==> config.mk <==
export PLATFORM = asap7
export DESIGN_NAME = mseq_word_gen
export DESIGN_NICKNAME = d
export VERILOG_FILES = /design/src/rtl/mseq_pkg.sv /design/src/rtl/mseq_lfsr_core.sv /design/src/rtl/mseq_word_gen.sv
export SDC_FILE = /design/constraint.sdc
export NUM_CORES = 1
export LEC_CHECK = 0
export ABC_AREA = 0
export BUFFER_PORTS_ARGS = -buffer_cell BUFx4_ASAP7_75t_R
export CAP_MARGIN = 40
export CELL_PAD_IN_SITES_DETAIL_PLACEMENT = 2
export CELL_PAD_IN_SITES_GLOBAL_PLACEMENT = 2
export CORE_MARGIN = 2
export CORE_UTILIZATION = 40
export CORNER = TC
export CTS_CLUSTER_DIAMETER = 30
export DETAILED_ROUTE_END_ITERATION = 10
export GPL_ROUTABILITY_DRIVEN = 0
export HOLD_SLACK_MARGIN = 8.0
export PLACE_DENSITY = 0.85
export SYNTH_ARGS = -nofsm -noshare
export SYNTH_HDL_FRONTEND = slang
export SYNTH_SLANG_ARGS = --single-unit
==> constraint.sdc <==
# times in ps, capacitances in fF
create_clock -name clk -period 960 [get_ports clk]
set_input_delay 96 -clock clk [delete_from_list [all_inputs] [get_ports clk]]
set_output_delay 96 -clock clk [all_outputs]
set_load 3 [all_outputs]
==> src/rtl/mseq_pkg.sv <==
// Shared types and constants for the M-sequence word generator.
// Tap masks use bit i for lfsr[i], so x^n + x^k + 1 sets bits n-1 and k-1.
package mseq_pkg;

    typedef enum logic [0:0] {RUN, FAULT} mseq_state_e;

    localparam logic [3:0]  P4  = 4'hC;
    localparam logic [4:0]  P5  = 5'h14;
    localparam logic [5:0]  P6  = 6'h30;
    localparam logic [6:0]  P7  = 7'h60;
    localparam logic [7:0]  P8  = 8'hB8;
    localparam logic [8:0]  P9  = 9'h110;
    localparam logic [9:0]  P10 = 10'h240;
    localparam logic [10:0] P11 = 11'h500;
    localparam logic [11:0] P12 = 12'h829;
    localparam logic [12:0] P13 = 13'h100D;
    localparam logic [13:0] P14 = 14'h2015;
    localparam logic [14:0] P15 = 15'h6000;
    localparam logic [15:0] P16 = 16'hD008;
    localparam logic [16:0] P17 = 17'h12000;
    localparam logic [17:0] P18 = 18'h20400;
    localparam logic [18:0] P19 = 19'h40023;
    localparam logic [19:0] P20 = 20'h90000;
    localparam logic [20:0] P21 = 21'h140000;
    localparam logic [21:0] P22 = 22'h300000;
    localparam logic [22:0] P23 = 23'h420000;
    localparam logic [23:0] P24 = 24'hE10000;
    localparam logic [24:0] P25 = 25'h1200000;
    localparam logic [25:0] P26 = 26'h2000023;
    localparam logic [26:0] P27 = 27'h4000013;
    localparam logic [27:0] P28 = 28'h9000000;
    localparam logic [28:0] P29 = 29'h14000000;
    localparam logic [29:0] P30 = 30'h20000029;
    localparam logic [30:0] P31 = 31'h48000000;
    localparam logic [31:0] P32 = 32'h80200003;

    // One spare bit so the saturating step counter can exceed any real period.
    function automatic int unsigned period_cnt_width(input int unsigned order);
        return order + 1;
    endfunction

endpackage

==> src/rtl/mseq_lfsr_core.sv <==
// Fibonacci LFSR with run-time tap mask and seed; reports its output bit and
// whether the next state returns to the loaded seed.
module mseq_lfsr_core
    import mseq_pkg::*;
#(
    parameter int unsigned      ORDER = 7,
    parameter logic [ORDER-1:0] POLY  = P7,
    parameter logic [ORDER-1:0] SEED  = 7'h01
) (
    input  logic             clk,
    input  logic             rst_n,
    input  logic             step,
    input  logic             load,
    input  logic [ORDER-1:0] cfg_poly,
    input  logic [ORDER-1:0] cfg_seed,
    output logic             out_bit,
    output logic             next_match
);

    if (ORDER < 2 || ORDER > 32) begin : g_bad_order
        $error("mseq_lfsr_core: ORDER must be in 2..32");
    end
    if (SEED == '0) begin : g_bad_seed
        $error("mseq_lfsr_core: SEED must be nonzero");
    end

    logic [ORDER-1:0] lfsr_q, poly_q, seed_q, lfsr_next;

    assign lfsr_next  = {lfsr_q[ORDER-2:0], ^(lfsr_q & poly_q)};
    assign out_bit    = lfsr_q[ORDER-1];
    assign next_match = (lfsr_next == seed_q);

    always_ff @(posedge clk or negedge rst_n) begin
        if (!rst_n) begin
            lfsr_q <= SEED;
            poly_q <= POLY;
            seed_q <= SEED;
        end else if (load) begin
            lfsr_q <= cfg_seed;
            poly_q <= cfg_poly;
            seed_q <= cfg_seed;
        end else if (step) begin
            lfsr_q <= lfsr_next;
        end
    end

endmodule

==> src/rtl/mseq_word_gen.sv <==
// M-sequence generator: packs LFSR bits MSB-first into words behind a
// valid/ready handshake, tracks the sequence period and flags a zero seed.
module mseq_word_gen
    import mseq_pkg::*;
#(
    parameter int unsigned      ORDER      = 7,
    parameter int unsigned      DATA_WIDTH = 64,
    parameter logic [ORDER-1:0] POLY       = P7,
    parameter logic [ORDER-1:0] SEED       = 7'h01
) (
    input  logic                  clk,
    input  logic                  rst_n,
    input  logic                  calcu_ctrl,
    input  logic                  cfg_load,
    input  logic [ORDER-1:0]      cfg_poly,
    input  logic [ORDER-1:0]      cfg_seed,
    output logic [DATA_WIDTH-1:0] out_data,
    output logic                  out_valid,
    input  logic                  out_ready,
    output logic                  period_wrap,
    output logic [ORDER:0]        period_len,
    output logic                  lock_err
);

    localparam int unsigned    CntW    = period_cnt_width(ORDER);
    localparam int unsigned    BitW    = (DATA_WIDTH > 1) ? $clog2(DATA_WIDTH) : 1;
    localparam logic [BitW-1:0] LastBit = BitW'(DATA_WIDTH - 1);
    localparam logic [CntW-1:0] CntMax  = '1;

    mseq_state_e           state_q;
    logic [DATA_WIDTH-1:0] word_q, word_shift;
    logic [BitW-1:0]       bit_cnt_q;
    logic [CntW-1:0]       step_cnt_q;
    logic                  out_bit, next_match, last_bit, stall, step_en;

    assign last_bit = (bit_cnt_q == LastBit);
    // Only the word-completing step can overwrite an unaccepted word, so only it stalls.
    assign stall    = last_bit && out_valid && !out_ready;
    assign step_en  = calcu_ctrl && (state_q == RUN) && !stall && !cfg_load;

    if (DATA_WIDTH == 1) begin : g_word_1
        assign word_shift = out_bit;
    end else begin : g_word_n
        assign word_shift = {word_q[DATA_WIDTH-2:0], out_bit};
    end

    mseq_lfsr_core #(
        .ORDER (ORDER),
        .POLY  (POLY),
        .SEED  (SEED)
    ) u_core (
        .clk        (clk),
        .rst_n      (rst_n),
        .step       (step_en),
        .load       (cfg_load),
        .cfg_poly   (cfg_poly),
        .cfg_seed   (cfg_seed),
        .out_bit    (out_bit),
        .next_match (next_match)
    );

    always_ff @(posedge clk or negedge rst_n) begin
        if (!rst_n) begin
            state_q     <= RUN;
            word_q      <= '0;
            bit_cnt_q   <= '0;
            step_cnt_q  <= '0;
            out_data    <= '0;
            out_valid   <= 1'b0;
            period_wrap <= 1'b0;
            period_len  <= '0;
            lock_err    <= 1'b0;
        end else begin
            period_wrap <= 1'b0;
            if (cfg_load) begin
                state_q    <= (cfg_seed == '0) ? FAULT : RUN;
                lock_err   <= (cfg_seed == '0);
                word_q     <= '0;
                bit_cnt_q  <= '0;
                step_cnt_q <= '0;
                out_valid  <= 1'b0;
            end else begin
                if (out_valid && out_ready) begin
                    out_valid <= 1'b0;
                end
                if (step_en) begin
                    word_q <= word_shift;
                    if (last_bit) begin
                        out_data  <= word_shift;
                        out_valid <= 1'b1;
                        bit_cnt_q <= '0;
                    end else begin
                        bit_cnt_q <= bit_cnt_q + BitW'(1);
                    end
                    if (next_match) begin
                        period_wrap <= 1'b1;
                        period_len  <= step_cnt_q + CntW'(1);
                        step_cnt_q  <= '0;
                    end else if (step_cnt_q != CntMax) begin
                        step_cnt_q <= step_cnt_q + CntW'(1);
                    end
                end
            end
        end
    end

endmodule

==> results.cfg, run 1 <==
[yosys]
synth.distinct_cells = 30
yosys_warnings = 1
yosysSeqAreaShare = 0.594
avgSynthCellArea_um2 = 0.175
synth_area_um2 = 110
ys_seq_elements = 173
syn_inst = 631

[detailed_routing]
drc = 0
first_iter_violations = 209
detailroute.via_count = 6637
drtPass1Iterations = 4
wire_per_inst_um = 2.10
wirelength_um = 2140
drtAntennaViolNets = 0
via_per_inst = 6.51

[setup_path]
crit_fanout = 79
worstSetupEndpointType = flip-flop
path_class = flip-flop to flip-flop
crit_path_start_kind = flip-flop
required_ps = 1026
worstRegToRegCells = 8
cp.arrival_ps = 474

[clocking]
cts-root-buf = BUFx4
cts_buffers = 17
clock_latency_ps = 87
cts_sinks = 173
cts_resized = 0
ctsHoldBuffers = 0
htreeDepth = 4
clk_pin_slew_ps = 19
cts_setup_buffers = 0
cts_tree = done
clk_path_buf_depth = 2

[sta]
report.final.hold_viol_count = 0
fin_crit_ps = 407
drv_slew = 0
fin_tns_setup_ps = 0
skew_ps = 6.53
final.period_utilization = 0.424
maxSlewHeadroom = 0.300
rsz0062_at_grt = false
fin_ws_ps = 553
setup_viol = 0
max_freq_mhz = 2460
worstMarginPinSlew_ps = 224

[finish]
fin_cells = 1019
diodes = 0
drive_gt1_frac = 0.279
fin_nets = 905
final_cell_mix = DFFASRHQNx1, TIEHIx1, BUFx4
fill_cells = 1608
syn_to_final_growth_pct = 22.7
ff_latch_area_um2 = 65.6
finish.utilization = 0.506
multiInputGateArea_um2 = 38.1

[floorplan]
row_count = 60
io_pins = 94
die_w_um = 20.6
start_util = 0.412
core_um2 = 268
die_h_um = 20.6
fp.dieArea_um2 = 425

[placed_design]
io_buffers = 93
place_ws_ps = 500
dp_hpwl_um = 1480
dp.cells = 987

[run]
cap_violations = 0

[global_routing]
grt_overflow = 0
grt_pass1_vias = 6528
grt_pass1_wl_um = 3480
grt.total_usage = 0.0619
grt_max_degree = 102

[run_status]
status = complete, no violations

[worst_hold_path]
worst_hold_path_type = input port to asynchronous set/reset pin

[pwr]
p_per_area_nw_per_um2 = 2810
max-vdd-ir-drop_mv = 1.13
leakage_uw = 0.100
power_uw = 381
## routing by layer
| layer | global-route usage | vias up | routed length (µm) |
|---|---|---|---|
| M7 | 0 | - | 0 |
| M4 | 0.0205 | 67 | 136 |
| M6 | 0 | 0 | 0 |
| M5 | 0.0159 | 0 | 52 |
| M1 | - | 2428 | - |
| M3 | 0.127 | 235 | 1110 |
| M2 | 0.138 | 3907 | 846 |
## cell usage after synthesis
library cell / instances / area share
OA21x2: 67 / 0.062
OR2x2: 3 / 0.0024
AND3x1: 5 / 0.0040
OAI21x1: 14 / 0.015
OAI22x1: 64 / 0.085
BUFx4f: 7 / 0.0074
XOR2x1: 1 / 0.0016
OR4x1: 8 / 0.0074
AO21x1: 15 / 0.012
AND2x2: 9 / 0.0071
OR4x2: 2 / 0.0021
NAND2x1: 69 / 0.055
AOI21x1: 4 / 0.0042
OR5x1: 2 / 0.0021
NOR2x2: 1 / 0.0013
NOR3x2: 1 / 0.0026
NOR2x1: 22 / 0.017
BUFx3: 1 / 0.00079
DFFASRHQNx1: 173 / 0.59
OA211x2: 5 / 0.0053
AO222x2: 5 / 0.0079
BUFx6f: 1 / 0.0013
OA31x2: 4 / 0.0079
BUFx2: 26 / 0.017
OR3x1: 11 / 0.0087
TIEHIx1: 1 / 0.00040
XNOR2x2: 12 / 0.017
INVx1: 86 / 0.034
XOR2x2: 11 / 0.016
AO221x1: 1 / 0.0013
## layout make-up
cell class,count,area share
clock buffer,20,0.0282
clock inverter,12,0.0167
inverter,86,0.0278
multi-input combinational,336,0.281
sequential,173,0.484
tap,120,0.0258
tie,173,0.0559
timing repair buffer,99,0.0805
## report_power, final
| group | internal (µW) | switching, µW | leakage (µW) |
|---|---|---|---|
| Sequential | 137 | 7.32 | 0.0254 |
| Clock | 89.1 | 87.2 | 0.00713 |
| Combinational | 25.6 | 35.0 | 0.0679 |
## critical path, stage by stage, from the launching register on
cell and delay [ps]:
DFFASRHQNx1 85, OR4x1 50, OA21x2 34, NAND2x1 25, NOR2x2 16, BUFx6f 33
BUFx24 51, NAND2x1 28, OA21x2 25
## kinds of logic (layout without fill, tap and decap cells)
| kind of cell | Yosys count | after routing | share of synthesized area |
|---|---|---|---|
| compound gates | 179 | 179 | 0.200 |
| xor+xnor | 24 | 24 | 0.0350 |
| buf+inv | 121 | 217 | 0.0608 |
| flops | 173 | 173 | 0.594 |
| other cells | 1 | 173 | 0.000396 |
| simple gates | 133 | 133 | 0.110 |
## final timing paths
| kind | startpoint | to | slack (ps) |
|---|---|---|---|
| worst max-delay path | bit_cnt_q[0] | out_data[53] | 553 |
| worst min-delay path | rst_n | step_cnt_q[5] | 17 |
| worst max register to register | bit_cnt_q[0] | out_data[53] | 553 |
| worst min register to register | period_len[2] | period_len[2] | 57 |
| max in group asynchronous | rst_n | word_q[42] | 793 |
| min in group clk | cfg_poly[1] | u_core.poly_q[1] | 34 |
## through the flow
| stage | instance area, µm² | hold slack [ps] |
|---|---|---|
| after floorplan | 118 | 54.8 |
| after global placement | 128 | 57.3 |
| after detailed placement | 129 | 57.4 |
| after CTS | 135 | 26.4 |
| after global routing | 135 | 10.2 |
| final | 135 | 16.5 |
## flip-flops by register name, summed over array words and instances (netlist names)
name / flops
u_core.poly_q: 7
period_len: 8
word_q: 63
step_cnt_q: 8
out_valid: 1
lock_err: 1
u_core.lfsr_q: 7
period_wrap: 1
bit_cnt_q: 6
out_data: 64
u_core.seed_q: 7
(Power assumes the default switching activity.)
==> run 2, diff against run 1 <==
Settings changed: CORE_UTILIZATION 40 to 38.
Clock period 960 ps to 360 ps, I/O delays scaled along.
==> run 2 against run 1 <==
Against the previous run:
- flip-flop and latch count is the same
- sequential power grew to 2.7 times the previous value
- via count is 3.7% higher
- die area grew 4.2%
- setup slack got worse by 550 ps
- routed wire length increased by 9.3%
- largest power group unchanged
- highest routed layer unchanged
==> results.cfg, run 2 (synthesis results as in run 1) <==
[detailed_routing]
wire_per_inst_um = 2.17
drtPass1Iterations = 4
drtAntennaViolNets = 0
first_iter_violations = 178
drc = 0
wirelength_um = 2340
detailroute.via_count = 6884
via_per_inst = 6.39

[finish]
syn_to_final_growth_pct = 25.6
reg_top3 = out_data x64, word_q x63
final_cell_mix = DFFASRHQNx1, TIEHIx1, BUFx4
largest_reg_flops = 64
regMostFlops = out_data
finish.utilization = 0.488
ff_latch_area_um2 = 65.6
fin_cells = 1078
drive_gt1_frac = 0.321
multiInputGateArea_um2 = 38.1
fill_cells = 1716
diodes = 0
fin_nets = 960

[setup_path]
worstRegToRegCells = 6
rr_endpoint = word_q[4]
r2r_start = bit_cnt_q[1]
cp.arrival_ps = 428
crit_fanout = 41
worstSetupEndpointType = flip-flop
required_ps = 435
rrSetupSlack_ps = 7
cp-endpoint = word_q[4]
crit_path_start_kind = flip-flop
path_class = flip-flop to flip-flop
crit_start = bit_cnt_q[1]

[clocking]
cts_tree = done
clk_path_buf_depth = 2
ctsHoldBuffers = 42
clock_latency_ps = 87
clk_pin_slew_ps = 18
cts_buffers = 17
cts-root-buf = BUFx4
cts_sinks = 173
htreeDepth = 4
cts_setup_buffers = 0

[global_routing]
grt.total_usage = 0.0660
grt_max_degree = 79
grt_pass1_vias = 6811
grt_overflow = 0
grt_pass1_wl_um = 3720

[sta]
skew_ps = 6.77
fin_crit_ps = 353
fin_tns_setup_ps = 0
max_freq_mhz = 2830
final.period_utilization = 0.981
drv_slew = 0
worstMarginPinSlew_ps = 185
rsz0062_at_grt = false
maxSlewHeadroom = 0.421
setup_viol = 0
report.final.hold_viol_count = 0

[worst_hold_path]
worst_hold_path_type = input port to flip-flop
holdPathStages = 4

[placed_design]
io_buffers = 93
dp.cells = 1003
dp_hpwl_um = 1540

[floorplan]
die_h_um = 21.0
die_w_um = 21.0
core_um2 = 284
io_pins = 94
fp.dieArea_um2 = 443
row_count = 62
start_util = 0.389

[run_status]
status = complete, no violations

[pwr]
p_per_area_nw_per_um2 = 7400
max-vdd-ir-drop_mv = 3.18
leakage_uw = 0.104

[run]
cap_violations = 0
[run 2: cell count changes in the layout (fill, tap and decap cells not counted), moves of 2 or more]
cell          change
BUFx10            +4
BUFx24            -2
INVx4             +4
CKINVDCx5p33      -3
BUFx3            +11
BUFx2            +42
[run 2: final cells by class]
| class | instances | share of cell area |
|---|---|---|
| flip-flops and latches | 173 | 0.473 |
| multi-input cells | 336 | 0.274 |
| repair buffers | 154 | 0.107 |
| tie cells | 173 | 0.0546 |
| clock buffers | 21 | 0.0290 |
| inverters | 86 | 0.0271 |
| well taps | 124 | 0.0261 |
| clock inverters | 11 | 0.00862 |
[run 2: metrics by stage]
step | hold WS, ps | instance area [µm²] | setup WS (ps) | total power (µW)
final | 13.1 | 139 | 6.82 | 1030
after global routing | 9.10 | 139 | 11.8 | 1060
after CTS | 8.76 | 139 | 25.9 | 1030
after detailed placement | 56.8 | 130 | 30.6 | 559
after global placement | 56.5 | 130 | 36.4 | 558
after floorplan | 9.33 | 118 | 35.9 | 508
[run 2: worst min path at each step]
| stage | end | startpoint | slack, ps |
|---|---|---|---|
| finish | bit_cnt_q[4] | cfg_load | 13 |
| global route | u_core.seed_q[2] | cfg_seed[2] | 9 |
| CTS | u_core.poly_q[4] | cfg_poly[4] | 9 |
| detailed placement | period_len[2] | period_len[2] | 57 |
| global placement | period_len[2] | period_len[2] | 56 |
| floorplan | u_core.lfsr_q[0] | rst_n | 9 |
[run 2: layer usage]
metal / global-route usage / vias up / wire [µm]
M7: 0 / - / 0
M6: 0 / 0 / 0
M5: 0.0174 / 0 / 66
M4: 0.0232 / 68 / 159
M3: 0.139 / 268 / 1220
M2: 0.141 / 4010 / 892
M1: - / 2538 / -
[run 2: critical path, stage by stage (launching register included)]
cell and delay, ps:
DFFASRHQNx1 77, OR4x1 50, OA21x2 36, NAND2x1 24, BUFx3 41, BUFx6f 41
OAI22x1 29
[run 2: where the power goes]
| group | switching (µW) | internal, µW |
|---|---|---|
| logic | 100 | 77.3 |
| registers | 17.2 | 365 |
| clock network | 222 | 244 |
| total | 339 | 687 |
==> run 3, diff against run 2 <==
Settings changed: GPL_TIMING_DRIVEN set to 0, SETUP_SLACK_MARGIN set to 15.0.
==> run 3 against run 2 <==
Against the previous run:
- sequential power is essentially flat
- combinational power rose by 5%
- critical path depth unchanged
- highest routed layer unchanged
==> results.cfg, run 3 (synthesis results as in run 1) <==
[run_status]
status = complete, no violations

[sta]
rsz0062_at_grt = false
setup_viol = 0
drv_slew = 0
report.final.hold_viol_count = 0
maxSlewHeadroom = 0.418
worstMarginPinSlew_ps = 186
max_freq_mhz = 3010
timing.hold.ws_ps = 14.6
final.period_utilization = 0.923
fin_crit_ps = 332
skew_ps = 6.26

[global_routing]
grt_pass1_vias = 6961
grt_max_degree = 62
grt_pass1_wl_um = 3850
grt.total_usage = 0.0692
grt_overflow = 0

[finish]
syn_to_final_growth_pct = 28.4
stdcell_area_um2 = 142
fin_nets = 994
reg_top3 = out_data x64, word_q x63
regMostFlops = out_data
drive_gt1_frac = 0.343
diodes = 0
largest_reg_flops = 64
finish.utilization = 0.499
final_cell_mix = DFFASRHQNx1, TIEHIx1, BUFx4

[setup_path]
crit_path_start_kind = flip-flop
cp_common_cell = XNOR2x2
path_class = flip-flop to flip-flop
r2r_start = u_core.lfsr_q[4]
critical_path.slowest_cell = DFFASRHQNx1
crit_buf_inv = 0
crit_start = u_core.lfsr_q[4]
critPathMaxStageDelay_ps = 71
crit_fanout = 10
rrSetupSlack_ps = 28
path_delay_family = XOR/XNOR gates
worstRegToRegCells = 6
required_ps = 425
crit_chain = OR2x2 > XNOR2x2 > XNOR2x2 > XOR2x2 > OA31x2 > OA211x2
worstSetupEndpointType = flip-flop
rr_endpoint = step_cnt_q[2]
cp.arrival_ps = 398

[floorplan]
die_w_um = 21.0
start_util = 0.389
fp.dieArea_um2 = 443
die_h_um = 21.0
io_pins = 94
core_um2 = 284
row_count = 62

[clocking]
clock_latency_ps = 87
cts_sinks = 173
cts_buffers = 17
cts_tree = done
htreeDepth = 4
clk_pin_slew_ps = 18
clk_path_buf_depth = 2
cts-root-buf = BUFx4

[worst_hold_path]
holdPathStages = 4
hp-start = cfg_poly[2]
whs_endpoint = u_core.poly_q[2]
worst_hold_path_type = input port to flip-flop

[detailed_routing]
wl_m4_um = 159
first_iter_violations = 175
m2_length_um = 902
drc = 0
via_per_inst = 6.48
wire_per_inst_um = 2.23
drtPass1Iterations = 4
drtAntennaViolNets = 0
detailroute.via_count = 7196
m3WireLength_um = 1370
wirelength_um = 2480

[placed_design]
io_buffers = 93
dpl_cell_area_um2 = 132
dp_hpwl_um = 1710

[pwr]
max-vdd-ir-drop_mv = 2.66
p_per_area_nw_per_um2 = 7350
leakage_uw = 0.109

[run]
cap_violations = 0
## run 3: changes by cell type in the layout (fill, tap and decap cells not counted), moves of 2 or more
cell / change
BUFx2: +26
BUFx4f: +7
BUFx10: -3
BUFx3: +3
INVx4: -3
BUFx24: +2
BUFx6f: -2
## run 3: where the power goes
| part | total, µW | internal [µW] | switching (µW) |
|---|---|---|---|
| Clock | 472 | 258 | 214 |
| Sequential | 383 | 366 | 17.2 |
| Combinational | 187 | 83.8 | 103 |
| Total | 1040 | 707 | 334 |
## run 3: worst min-delay path, cell delays in order
cell	delay, ps
BUFx2	16
BUFx4	25
BUFx2	18
AO21x1	20
## run 3: repair_timing
action | CTS | global route
setup buffers | 6 | 6
pin swaps | 2 | 1
endpoints found under the setup margin | 128 | 102
hold endpoints to repair | 88 | 1
cloned | 1 | 0
gates resized for setup | 1 | 2
hold buffers | 43 | 1
## run 3: per-stage QoR
stage          power [µW]  TNS (ps)  cells  worst slack (ps)
4_1_cts              1050         0   1104              16.9
6_report             1040         0   1111              27.8
3_3_place_gp          558     -18.7   1020             -2.37
2_1_floorplan         508         0    803              35.9
3_5_place_dp          565     -82.4   1023             -7.21
5_1_grt              1070         0   1111              19.1
## run 3: cell type report
cell class | instances | area, µm²
Timing Repair Buffer | 152 | 15.0
Tie cell | 173 | 7.57
Sequential cell | 173 | 65.6
Multi-Input combinational cell | 337 | 38.2
Tap cell | 124 | 3.62
Clock buffer | 23 | 4.37
Buffer | 35 | 2.97
Fill cell | 1762 | 142
Inverter | 86 | 3.76
Clock inverter | 8 | 0.671
## run 3: routing by layer
layer | track usage | vias to the layer above | share of wire
M1 | - | 2607 | -
M2 | 0.143 | 4245 | 0.36
M3 | 0.153 | 282 | 0.55
M4 | 0.0243 | 62 | 0.064
M5 | 0.0141 | 0 | 0.019
M6 | 0 | 0 | 0
M7 | 0 | - | 0
## run 3: worst max path at each step
stage | end | slack (ps) | depth (start not counted)
after floorplan | step_cnt_q[5] | 36 | 6
after global placement | out_data[7] | -2 | 7
after detailed placement | out_data[7] | -7 | 7
after CTS | step_cnt_q[2] | 17 | 6
after global routing | out_data[12] | 19 | 7
final | step_cnt_q[2] | 28 | 6
